[config.mk]
export PLATFORM = ihp-sg13g2
export DESIGN_NAME = video_timing_ctrl
export DESIGN_NICKNAME = d
export VERILOG_FILES = /design/src/rtl/video_timing_pkg.sv /design/src/rtl/video_timing_ctrl.sv
export SDC_FILE = /design/constraint.sdc
export NUM_CORES = 1
export LEC_CHECK = 0
export BUFFER_PORTS_ARGS = -buffer_cell sg13g2_buf_1
export CAP_MARGIN = 20
export CELL_PAD_IN_SITES_DETAIL_PLACEMENT = 0
export CELL_PAD_IN_SITES_GLOBAL_PLACEMENT = 1
export CORE_ASPECT_RATIO = 1.2
export CORE_MARGIN = 25
export CORE_UTILIZATION = 30
export CTS_CLUSTER_DIAMETER = 50
export DETAILED_ROUTE_END_ITERATION = 16
export PLACE_DENSITY = 0.58
export SLEW_MARGIN = 10
export SYNTH_ARGS = -nofsm -noshare
export SYNTH_HDL_FRONTEND = slang
export SYNTH_SLANG_ARGS = --single-unit
[constraint.sdc]
create_clock -name video_clk_pix -period 1.7 [get_ports video_clk_pix]
set_input_delay 0.085 -clock video_clk_pix [delete_from_list [all_inputs] [get_ports video_clk_pix]]
set_output_delay 0.085 -clock video_clk_pix [all_outputs]
set_load 0.01 [all_outputs]
[src/rtl/video_timing_pkg.sv]
// Shared definitions for the video timing controller: FSM state encoding
// and the default 1280x720 timing constants (pixels / lines).
// Imported by video_timing_ctrl.
package video_timing_pkg;

    typedef enum logic [1:0] {
        ST_IDLE  = 2'd0,
        ST_RUN   = 2'd1,
        ST_DRAIN = 2'd2
    } vt_state_t;

    // 720p horizontal timing, in pixels
    localparam int DEF_H_ACTIVE = 1280;
    localparam int DEF_H_FP     = 110;
    localparam int DEF_H_SYNC   = 40;
    localparam int DEF_H_BP     = 220;

    // 720p vertical timing, in lines
    localparam int DEF_V_ACTIVE = 720;
    localparam int DEF_V_FP     = 5;
    localparam int DEF_V_SYNC   = 5;
    localparam int DEF_V_BP     = 20;

endpackage

[src/rtl/video_timing_ctrl.sv]
// Purpose: raster timing generator (hsync/vsync/video_enable, sx/sy, strobes) on the pixel clock.
// Latency: every output registered and mutually aligned; first pixel (0,0) one clock after run is seen in IDLE.
// Backpressure: none; run is a level request, frames are never truncated, only reset abandons a frame.
//
// Ports: video_clk_pix (only clock), video_rst (async active-high), run (level request),
//        busy, hsync, vsync, video_enable, sx, sy, line_start, frame_start.
// Optional: define VIDEO_TIMING_CTRL_PREFETCH_EN to add sx_next/sy_next, the
//        coordinates sx/sy will show one cycle later (for a one-stage pipelined pattern generator).
module video_timing_ctrl
    import video_timing_pkg::*;
#(
    parameter int CORDW    = 16,
    parameter int H_ACTIVE = DEF_H_ACTIVE,
    parameter int H_FP     = DEF_H_FP,
    parameter int H_SYNC   = DEF_H_SYNC,
    parameter int H_BP     = DEF_H_BP,
    parameter int V_ACTIVE = DEF_V_ACTIVE,
    parameter int V_FP     = DEF_V_FP,
    parameter int V_SYNC   = DEF_V_SYNC,
    parameter int V_BP     = DEF_V_BP,
    parameter bit SYNC_POL = 1'b1
) (
    input  logic             video_clk_pix,
    input  logic             video_rst,
    input  logic             run,
    output logic             busy,
    output logic             hsync,
    output logic             vsync,
    output logic             video_enable,
    output logic [CORDW-1:0] sx,
    output logic [CORDW-1:0] sy,
    output logic             line_start,
    output logic             frame_start
`ifdef VIDEO_TIMING_CTRL_PREFETCH_EN
    ,
    output logic [CORDW-1:0] sx_next,
    output logic [CORDW-1:0] sy_next
`endif
);

    typedef logic [CORDW-1:0] cord_t;

    localparam int H_TOTAL = H_ACTIVE + H_FP + H_SYNC + H_BP;
    localparam int V_TOTAL = V_ACTIVE + V_FP + V_SYNC + V_BP;

    localparam cord_t ONE        = cord_t'(1);
    localparam cord_t H_LAST     = cord_t'(H_TOTAL - 1);
    localparam cord_t V_LAST     = cord_t'(V_TOTAL - 1);
    localparam cord_t H_ACT_END  = cord_t'(H_ACTIVE);
    localparam cord_t V_ACT_END  = cord_t'(V_ACTIVE);
    localparam cord_t H_SYNC_BEG = cord_t'(H_ACTIVE + H_FP);
    localparam cord_t H_SYNC_END = cord_t'(H_ACTIVE + H_FP + H_SYNC);
    localparam cord_t V_SYNC_BEG = cord_t'(V_ACTIVE + V_FP);
    localparam cord_t V_SYNC_END = cord_t'(V_ACTIVE + V_FP + V_SYNC);

    // Half-open range test [lo, hi)
    function automatic logic in_range(input cord_t v, input cord_t lo, input cord_t hi);
        return (v >= lo) && (v < hi);
    endfunction

    function automatic logic h_active(input cord_t x);
        return x < H_ACT_END;
    endfunction

    function automatic logic v_active(input cord_t y);
        return y < V_ACT_END;
    endfunction

    function automatic logic h_sync_zone(input cord_t x);
        return in_range(x, H_SYNC_BEG, H_SYNC_END);
    endfunction

    function automatic logic v_sync_zone(input cord_t y);
        return in_range(y, V_SYNC_BEG, V_SYNC_END);
    endfunction

    vt_state_t state;

    logic  line_last;
    logic  frame_last;
    logic  start;
    logic  advance;
    logic  pix_on;
    cord_t pix_x;
    cord_t pix_y;

    // Coordinates of the pixel to be presented after the next edge.
    // The only decision point inside a frame is its last pixel: run high
    // wraps straight into the next frame, run low returns to IDLE. Any run
    // activity before that only moves the FSM between RUN and DRAIN.
    always_comb begin
        line_last  = (sx == H_LAST);
        frame_last = line_last && (sy == V_LAST);
        start      = (state == ST_IDLE) && run;
        advance    = (state != ST_IDLE) && !(frame_last && !run);
        pix_on     = start || advance;
        pix_x      = '0;
        pix_y      = '0;
        if (advance && !line_last) begin
            pix_x = sx + ONE;
            pix_y = sy;
        end else if (advance && !frame_last) begin
            pix_y = sy + ONE;
        end
        // start, frame wrap and going idle all leave (0,0)
    end

    always_ff @(posedge video_clk_pix or posedge video_rst) begin
        if (video_rst) begin
            state        <= ST_IDLE;
            busy         <= 1'b0;
            sx           <= '0;
            sy           <= '0;
            video_enable <= 1'b0;
            hsync        <= ~SYNC_POL;
            vsync        <= ~SYNC_POL;
            line_start   <= 1'b0;
            frame_start  <= 1'b0;
        end else begin
            case (state)
                ST_IDLE: begin
                    if (run) state <= ST_RUN;
                end
                ST_RUN: begin
                    if (!run) state <= frame_last ? ST_IDLE : ST_DRAIN;
                end
                ST_DRAIN: begin
                    if (run)             state <= ST_RUN;
                    else if (frame_last) state <= ST_IDLE;
                end
                default: state <= ST_IDLE;
            endcase

            // pix_on is exactly "next state is not IDLE"
            busy         <= pix_on;
            sx           <= pix_x;
            sy           <= pix_y;
            video_enable <= pix_on && h_active(pix_x) && v_active(pix_y);
            hsync        <= (pix_on && h_sync_zone(pix_x)) ? SYNC_POL : ~SYNC_POL;
            vsync        <= (pix_on && v_sync_zone(pix_y)) ? SYNC_POL : ~SYNC_POL;
            line_start   <= pix_on && (pix_x == '0);
            frame_start  <= pix_on && (pix_x == '0) && (pix_y == '0);
        end
    end

`ifdef VIDEO_TIMING_CTRL_PREFETCH_EN
    // Lookahead coordinate: successor of the pixel being loaded into sx/sy.
    // After the last pixel of a frame the successor is (0,0) whether the
    // controller continues or returns to IDLE, so no knowledge of future run
    // is needed. In IDLE it stays 0, which is also the first pixel shown.
    always_ff @(posedge video_clk_pix or posedge video_rst) begin
        if (video_rst) begin
            sx_next <= '0;
            sy_next <= '0;
        end else if (pix_on) begin
            if (pix_x == H_LAST) begin
                sx_next <= '0;
                sy_next <= (pix_y == V_LAST) ? '0 : pix_y + ONE;
            end else begin
                sx_next <= pix_x + ONE;
                sy_next <= pix_y;
            end
        end else begin
            sx_next <= '0;
            sy_next <= '0;
        end
    end
`else
    // No lookahead outputs in this build.
`endif

endmodule

* After elaboration in Yosys (flattened, before gate mapping) *
Cells that the tools add are included.

word-level totals
  register bits = 40
  output and inout port bits = 38
  logic and storage cells = 59

cells by class
  add/subtract/negate cells = 2
  magnitude comparators = 6
  eq/ne operators = 7
  mux-type cells = 11
  reductions and logical operators = 24

operators by type and width
  kind                     count
  $mux W16                 3
  $add A16 B1 Y16 const B  2
  $logic_not A16 Y1        2
  $lt A16 B10 Y1 const B   2
  $lt A16 B11 Y1 const B   2
  $eq A16 B10 Y1 const B   1
  $eq A16 B11 Y1 const B   1
  $ge A16 B10 Y1 const B   1
  $ge A16 B11 Y1 const B   1
  $logic_and A1 B1 Y1      14
  $mux W2                  5
  $pmux W2 S3              1
  $logic_not A1 Y1         4
  $ne A2 B2 Y1 const B     2
  $ne A3 B3 Y1 const B     1
  $reduce_and A3 Y1        1
  $eq A2 B1 Y1 const B     1
  $eq A2 B2 Y1 const B     1
  $logic_not A2 Y1         1
  $mux W1                  2
  $reduce_bool A2 Y1       1
  $logic_or A1 B1 Y1       1

* Longest topological paths before layout *
Gate-level depths: netlist of the first run.

  depth after elaboration = 12
  depth in mapped cells = 9

* Least setup slack after synthesis of the first run *
OpenSTA, ideal clock, no wires.

  kind = reg2reg
  start point = reg sx[14]
  end point = reg sy[13]
  setup time = 0.120 ns
  arrival time = 1.415 ns
  data required time = 1.580 ns
  setup slack = 0.165 ns
  stages on the path, launching flop included = 9
  clock period less this slack = 1.535 ns
  cells stage by stage = dfrbpq_1 -> or4_1 -> or4_1 -> o21ai_1 -> and4_1 -> buf_2 -> nand4_1 -> xor2_1 -> nor2_2

between the ends
  longest elaborated chain between the ends = 8

RTL lines
  item                    line                      RTL
  from (decl)             video_timing_ctrl.sv:30   output logic [CORDW-1:0] sx,
  from (signal assigned)  video_timing_ctrl.sv:136  sx <= pix_x;
  $eq A16 B11 Y1 (*)      video_timing_ctrl.sv:92   line_last = (sx == H_LAST);
  $logic_and A1 B1 Y1     video_timing_ctrl.sv:93   frame_last = line_last && (sy == V_LAST);
  $logic_and A1 B1 Y1     video_timing_ctrl.sv:95   advance = (state != ST_IDLE) && !(frame_last && !run);
  $logic_not A1 Y1        video_timing_ctrl.sv:95
  $logic_and A1 B1 Y1     video_timing_ctrl.sv:95
  $logic_and A1 B1 Y1     video_timing_ctrl.sv:102  end else if (advance && !frame_last) begin
  $mux W16                video_timing_ctrl.sv:102
  $mux W16 (*)            video_timing_ctrl.sv:99   if (advance && !line_last) begin
  via pix_y[13]           video_timing_ctrl.sv:85   cord_t pix_y;
  to (signal assigned)    video_timing_ctrl.sv:137  sy <= pix_y;
  to (decl)               video_timing_ctrl.sv:31   output logic [CORDW-1:0] sy,

Mark *: on every way through the listed nets, which the timed path passes. The rest lies on a longest branch.
A chain may end at the register's enable or synchronous reset.

* Final worst setup path of the first run *
  start point = reg sx[15]
  end point = reg frame_start

between the ends
  longest elaborated chain between the ends = 10

RTL lines
  item                                                                     line                      RTL
  parallel branches: the longest is 9 deep, another holds $add A16 B1 Y16  -
  $logic_and A1 B1 Y1 (*)                                                  video_timing_ctrl.sv:142  frame_start <= pix_on && (pix_x == '0) && (pix_y == '0);
  to (signal assigned)                                                     video_timing_ctrl.sv:142
  to (decl)                                                                video_timing_ctrl.sv:33   output logic frame_start

Mark *: on every way between the ends.

==> results of run 1 <==
## layer usage
layer   up-vias  global-route usage
Metal3       12              0.0691
Metal2      842               0.123
Metal1     1054                   -
Metal4        0                   0
Metal5        -                   0
## state kept, by name, summed over array words and instances, names as in the netlist
signal / flops
busy: 1
frame_start: 1
hsync: 1
line_start: 1
state: 2
sx: 16
sy: 16
video_enable: 1
vsync: 1
## metrics by stage
stage / hold WS [ps] / setup WS, ps / power (mW)
2_1_floorplan: 144 / 165 / 1.48
3_3_place_gp: 249 / 68.4 / 1.57
3_5_place_dp: 252 / 64.8 / 1.58
4_1_cts: 1.88 / 61.0 / 1.98
5_1_grt: 10.8 / 3.87 / 2.05
6_report: 9.70 / 103 / 1.96
## power breakdown
| part | internal [mW] | switching, mW |
|---|---|---|
| Combinational | 0.0806 | 0.134 |
| Clock | 0.194 | 0.212 |
| Sequential | 1.33 | 0.0153 |
## critical path: stages (launching register included)
cell	delay (ps)
dfrbpq_1	200
or4_1	270
or4_1	220
o21ai_1	160
nand4_1	140
mux2_1	200
o21ai_1	100
nor4_1	160
## logic make-up after synthesis
kind of cell           after synthesis  synth area share
AND/OR/NAND/NOR                    144             0.328
flip-flops                          40             0.483
XOR/XNOR                            30             0.107
AO/OA/AOI/OAI                       17            0.0412
buffers and inverters               13            0.0219
multiplexers                         4            0.0179
## cells in the final DEF (no fill, tap or decap), drive strengths merged, types with 6 or more instances in the layout
cell type  count
and4          12
buf           93
and2          10
nand3          9
nor4           8
a21oi          7
xor2          22
dfrbpq        40
nor2          44
xnor2          8
nand4          6
nor2b          8
nand2b         8
nor3           9
nand2         22
o21ai          7
## final timing paths
path                                  startpoint               endpoint  slack (ps)  depth (start not counted)
worst max-delay path            sx[15]$_DFF_PP0_  frame_start$_DFF_PP0_         100                          7
worst min-delay path                         run   state[1]$_DFFE_PP0P_          10                          2
worst max register to register  sx[15]$_DFF_PP0_  frame_start$_DFF_PP0_         100                          7
worst min register to register  sy[14]$_DFF_PP0_       sy[14]$_DFF_PP0_         360                          2
max in group asynchronous              video_rst   state[0]$_DFFE_PP0P_        1040                          4
min in group asynchronous              video_rst        sy[3]$_DFF_PP0_         210                          2
## cell type report
type | count | area (sq um)
multi-input combinational | 195 | 2040
fill | 884 | 8400
inverter | 5 | 27.2
sequential | 40 | 1960
timing repair buffer | 84 | 624
clock buffer | 9 | 131
## what timing repair did
item | in CTS | in global routing
gates resized for setup | 0 | 7
setup buffers | 0 | 0
setup endpoints to repair | 0 | 14
hold endpoints to repair | 0 | 0
==> qor.csv, run 1 <==
metric,value,unit
status,"finished, final reports clean",
synth_flop_cell,dfrbpq_1,
tightest_slew,247,ps
synth_area_per_cell,16.3,sq um
wirelength,8900,um
root_buffer,buf_4,
holdCritPathClass,input pin to register,
crit_path_end_kind,register,
hold_viol_final,0,
dr_wl_metal3,3630,um
portBuffers,40,
cts_tree,built,
cts_buffers,9,
via_count,1908,
crit_fanout,4,
yosys.area.top_type,dfrbpq_1,
place_area,4610,sq um
route.detailed.drc,0,
hpwl,7230,um
fin_nets,338,
powerDensity,411,nW/um^2
h-tree-depth,3,
highest_layer,Metal4,
syn_inst,248,
slew_headroom,0.902,
path_class,register to register,
cts.path.max_buffers,2,
rsz0062_at_grt,no,
period_share,0.939,
drive_gt1_frac,0.0631,
setup-tns-final,0,ps
yosysWarningCount,1,
yosysTopAreaCellShare,0.483,
initial_utilization,0.308,
startpoint_type,register,
wl_per_cell,26.7,um
core_area,13200,sq um
antenna_left,0,
clock_latency,240,ps
cp.arrival,1690,ps
drv_cap,0,
first_global_vias,2057,
ioPinCount,41,
grt_use_total,0.0465,
vias_per_cell,5.73,
fin_worst_skew,7.30,ps
dieArea,27700,sq um
yosysSeqAreaShare,0.483,
wl_metal2,5230,um
ir_drop,5300,uV
fin_cells,333,
cts_hold_buffers,0,
fmax,626,MHz
insertedDiodeCount,0,
grt_start_max_net_pins,9,
die_w,156,um
design_area,4780,sq um
globalRouteOverflowTotal,0,
dpl.cell_count,324,
drv_fanout,0,
synth_seq_cells,40,
p_leak,535,nW
drt-initial-drc-count,60,
synthesis.nets,251,
cts_num_sinks,40,
grt_pass1_wl,13900,um
die_y,177,um
grt_antenna_before_repair,0,
area_delta_synth_final,17.9,%
rows,33,
finalCriticalPeriod,1600,ps
wl_metal4,37,um
final_util,0.363,
synth_cell_types,27,
firstDrtPassIters,4,
required,1790,ps
slew_violations,0,
synth.most_common_cell,nor2_1,
clkSlewWorstSetupHoldPaths,40,ps
gp_congestion,0.486,
tap_cells,0,
finalSetupViolCount,0,
yosys-top-cells-count,"nor2_1, dfrbpq_1, nand2_1, xor2_1, and4_1",
synthTopCellsByArea,"dfrbpq_1, xor2_1, nor2_1, and4_1, nand2_1",
syn_area,4050,sq um
Note: power is estimated with default switching activity, not from simulation.
==> run 2, diff against run 1 <==
SETUP_SLACK_MARGIN = 0.5   (was default)
==> qor.csv, run 2 (synthesis gave the netlist of run 1 again) <==
metric,value,unit
slew_violations,0,
tap_cells,0,
route.detailed.drc,0,
root_buffer,buf_4,
cts_tree,built,
grt_use_total,0.0476,
drv_fanout,0,
rsz0062_at_grt,yes,
p_leak,512,nW
drive_gt1_frac,0.197,
crit_fanout,3,
gp_congestion,0.479,
startpoint_type,register,
die_w,156,um
first_global_vias,2196,
fin_worst_skew,5.81,ps
startpoint,sx[15]$_DFF_PP0_,
h-tree-depth,3,
fillers,871,
path_class,register to register,
crit_slowest_cell,or4_1,
core_area,13200,sq um
setup-tns-final,0,ps
slew_headroom,0.906,
globalRouteOverflowTotal,0,
wirelength,9170,um
crit_buf_inv,0,
powerDensity,398,nW/um^2
clock_latency,240,ps
fin_cells,355,
finalCriticalPeriod,1570,ps
dpl.cell_count,306,
hpwl,7000,um
initial_utilization,0.308,
vias_per_cell,5.77,
antenna_left,0,
power,2.10,mW
wl_per_cell,25.8,um
drv_cap,0,
dieArea,27700,sq um
reg_top3,"sx x16, sy x16, state x2",
cts_buffers,9,
area_delta_synth_final,30.6,%
period_share,0.925,
fin_nets,353,
hold_viol_final,0,
grt_pass1_wl,14500,um
required,1800,ps
firstDrtPassIters,4,
cp_top_family,simple AND/OR/NAND/NOR gates,
clkSlewWorstSetupHoldPaths,40,ps
dr_wl_metal3,3840,um
tightest_slew,236,ps
holdCritPathClass,input pin to asynchronous set/reset pin,
rows,33,
r2r-start,sx[15]$_DFF_PP0_,
die_y,177,um
finalSetupViolCount,0,
via_count,2047,
ioPinCount,41,
drt-initial-drc-count,120,
cp_cell_sequence,or4_1 > or4_1 > o21ai_1 > nand4_1 > mux2_1 > o21ai_1 > nor4_2,
mostFrequentLayoutCell,buf_1,
wl_metal4,90,um
status,"finished, final reports clean",
grt_start_max_net_pins,9,
wl_metal2,5240,um
fmax,636,MHz
insertedDiodeCount,0,
mostFrequentLayoutCells,"buf_1, nor2_1, dfrbpq_1, xor2_1, nand2_1",
cts_num_sinks,40,
max_stage_delay,240,ps
crit_path_end_kind,register,
cp.arrival,1670,ps
cts.path.max_buffers,2,
portBuffers,40,
ir_drop,4650,uV
grt_antenna_before_repair,0,
run 2: power by group:
group / internal [mW] / switching (mW)
sequential: 1.33 / 0.0404
combinational: 0.137 / 0.126
clock: 0.240 / 0.229
run 2: layer usage:
| metal | global-route usage | share of wire | vias to the layer above |
|---|---|---|---|
| Metal5 | 0 | 0 | - |
| Metal4 | 0.00198 | 0.0098 | 0 |
| Metal3 | 0.0703 | 0.42 | 14 |
| Metal2 | 0.125 | 0.57 | 936 |
| Metal1 | - | - | 1097 |
run 2: path summary, 6_finish.rpt:
check                       cells after the start  slack, ps                     end
hold reg to reg                                 1        290         sx[0]$_DFF_PP0_
hold / removal                                  2        200        sy[12]$_DFF_PP0_
setup / recovery                                7        130  video_enable$_DFF_PP0_
setup reg to reg                                7        130  video_enable$_DFF_PP0_
max in group asynchronous                       4       1050    line_start$_DFF_PP0_
min in group video_clk_pix                      1        290         sx[0]$_DFF_PP0_
run 2: metrics by stage:
stage | hold WS [ps] | util | area [sq um] | setup slack [ps]
after floorplan | 144 | - | 4160 | 267
after global placement | 250 | 0.344 | 4540 | 101
after detailed placement | 251 | 0.344 | 4540 | 87.2
after CTS | 218 | 0.388 | 5120 | 151
after global routing | 214 | 0.402 | 5290 | 29.5
final | 205 | 0.402 | 5290 | 127
run 2: cell type report:
type / instances / area (sq um) / area share
Clock buffer: 16 / 181 / 0.0343
Inverter: 5 / 39.9 / 0.00754
Multi-Input combinational cell: 195 / 2110 / 0.398
Sequential cell: 40 / 1980 / 0.374
Timing Repair Buffer: 99 / 987 / 0.186
run 2: what timing repair did:
item	CTS	global route
pin swaps	12	9
setup endpoints to repair	38	38
hold endpoints to repair	1	0
setup buffers	21	11
gates resized for setup	31	18
hold buffers	1	0
==> run 3, diff against run 2 <==
CAP_MARGIN = default   (was 20)
REMOVE_ABC_BUFFERS = 1   (was default)
==> qor.csv, run 3 (synthesis gave the netlist of run 1 again) <==
metric,value,unit
drive_gt1_frac,0.214,
path_class,register to register,
area_delta_synth_final,38.1,%
wl_metal4,244,um
drv_cap,0,
crit_slowest_cell,or4_1,
hpwl,7200,um
drt-initial-drc-count,91,
highest_layer,Metal4,
grt_use_total,0.0482,
cp_cell_sequence,or4_1 > or4_1 > o21ai_1 > nand4_1 > mux2_1 > o21ai_1 > nor4_1,
crit_buf_inv,0,
tightest_slew,246,ps
route.detailed.drc,0,
fillers,843,
grt_antenna_before_repair,0,
cts_buffers,9,
cts_num_sinks,40,
p_leak,500,nW
required,1790,ps
fin_nets,375,
initial_utilization,0.308,
rsz0062_at_grt,yes,
hold_viol_final,0,
mostFrequentLayoutCell,buf_1,
holdCritPathClass,input pin to asynchronous set/reset pin,
tap_cells,0,
period_share,0.914,
cts_tree,built,
powerDensity,375,nW/um^2
fmax,643,MHz
fin_worst_skew,6.32,ps
cp_top_family,simple AND/OR/NAND/NOR gates,
clkSlewWorstSetupHoldPaths,50,ps
wl_per_cell,26.2,um
firstDrtPassIters,4,
grt_start_max_net_pins,9,
antenna_left,0,
startpoint_type,register,
r2r_slack,150,ps
slew_headroom,0.902,
rows,33,
crit_path_end_kind,register,
wl_metal2,5440,um
final_util,0.425,
core_area,13200,sq um
die_y,177,um
dieArea,27700,sq um
via_count,2141,
finalCriticalPeriod,1550,ps
gp_congestion,0.503,
ioPinCount,41,
cp.arrival,1650,ps
drv_fanout,0,
portBuffers,40,
first_global_vias,2191,
finalSetupViolCount,0,
mostFrequentLayoutCells,"buf_1, dfrbpq_1, nor2_1, xor2_1, buf_2",
status,"finished, final reports clean",
vias_per_cell,5.79,
cts.path.max_buffers,2,
dr_wl_metal3,3990,um
power,2.10,mW
clock_latency,230,ps
globalRouteOverflowTotal,0,
insertedDiodeCount,0,
root_buffer,buf_4,
slew_violations,0,
max_stage_delay,230,ps
wirelength,9680,um
h-tree-depth,3,
grt_pass1_wl,14600,um
die_w,156,um
ir_drop,1980,uV
crit_fanout,3,
reg_top3,"sx x16, sy x16, state x2",
run 3: cell types whose count changed in the layout (fill, tap and decap cells not counted), sizes merged:
cell,change
buf,+15
run 3: final timing paths:
| kind | startpoint | endpoint | depth (start not counted) |
|---|---|---|---|
| setup / recovery | sx[12]$_DFF_PP0_ | video_enable$_DFF_PP0_ | 7 |
| hold / removal | video_rst | sy[14]$_DFF_PP0_ | 2 |
| setup reg to reg | sx[12]$_DFF_PP0_ | video_enable$_DFF_PP0_ | 7 |
| hold reg to reg | state[0]$_DFFE_PP0P_ | state[0]$_DFFE_PP0P_ | 2 |
| max in group asynchronous | video_rst | sx[13]$_DFF_PP0_ | 4 |
| min in group video_clk_pix | state[0]$_DFFE_PP0P_ | state[0]$_DFFE_PP0P_ | 2 |
run 3: timing repair:
item                                    CTS  global route
setup buffers                            22            18
hold endpoints to repair                  1             0
resized for setup                        47            43
endpoints found under the setup margin   37            38
hold buffers                              1             0
pin swaps                                19            18
run 3: metal layers:
layer / up-vias / track usage
Metal5: - / 0
Metal4: 0 / 0.000826
Metal3: 32 / 0.0710
Metal2: 981 / 0.127
Metal1: 1128 / -
run 3: stage by stage:
step / TNS, ps / hold slack [ps] / cell area, sq um / worst slack, ps / std cells
6_report: 0 / 226 / 5600 / 146 / 370
5_1_grt: 0 / 235 / 5600 / 65.1 / 370
3_3_place_gp: 0 / 244 / 4580 / 95.3 / 320
4_1_cts: 0 / 228 / 5150 / 214 / 352
2_1_floorplan: -2230 / 144 / 3990 / -308 / 240
3_5_place_dp: 0 / 245 / 4580 / 90.1 / 320
run 3: area by class of cell:
type,count,area (sq um),area share
multi-input cells,195,2140,0.382
repair buffers,121,1340,0.239
flip-flops and latches,40,1970,0.351
clock buffers,9,131,0.0233
inverters,5,27.2,0.00486
run 3: worst register-to-register path, delay by kind of cell (launching register included):
kind             cells  stage delay (ps)
AND/OR/NAND/NOR      4              740
AO/OA/AOI/OAI        2              290
flip-flops           1              180
multiplexers         1              200
run 3: where the power goes:
part           total (mW)  switching, mW  internal (mW)
clock               0.410          0.216          0.194
sequential           1.35         0.0252           1.33
combinational       0.339          0.157          0.181
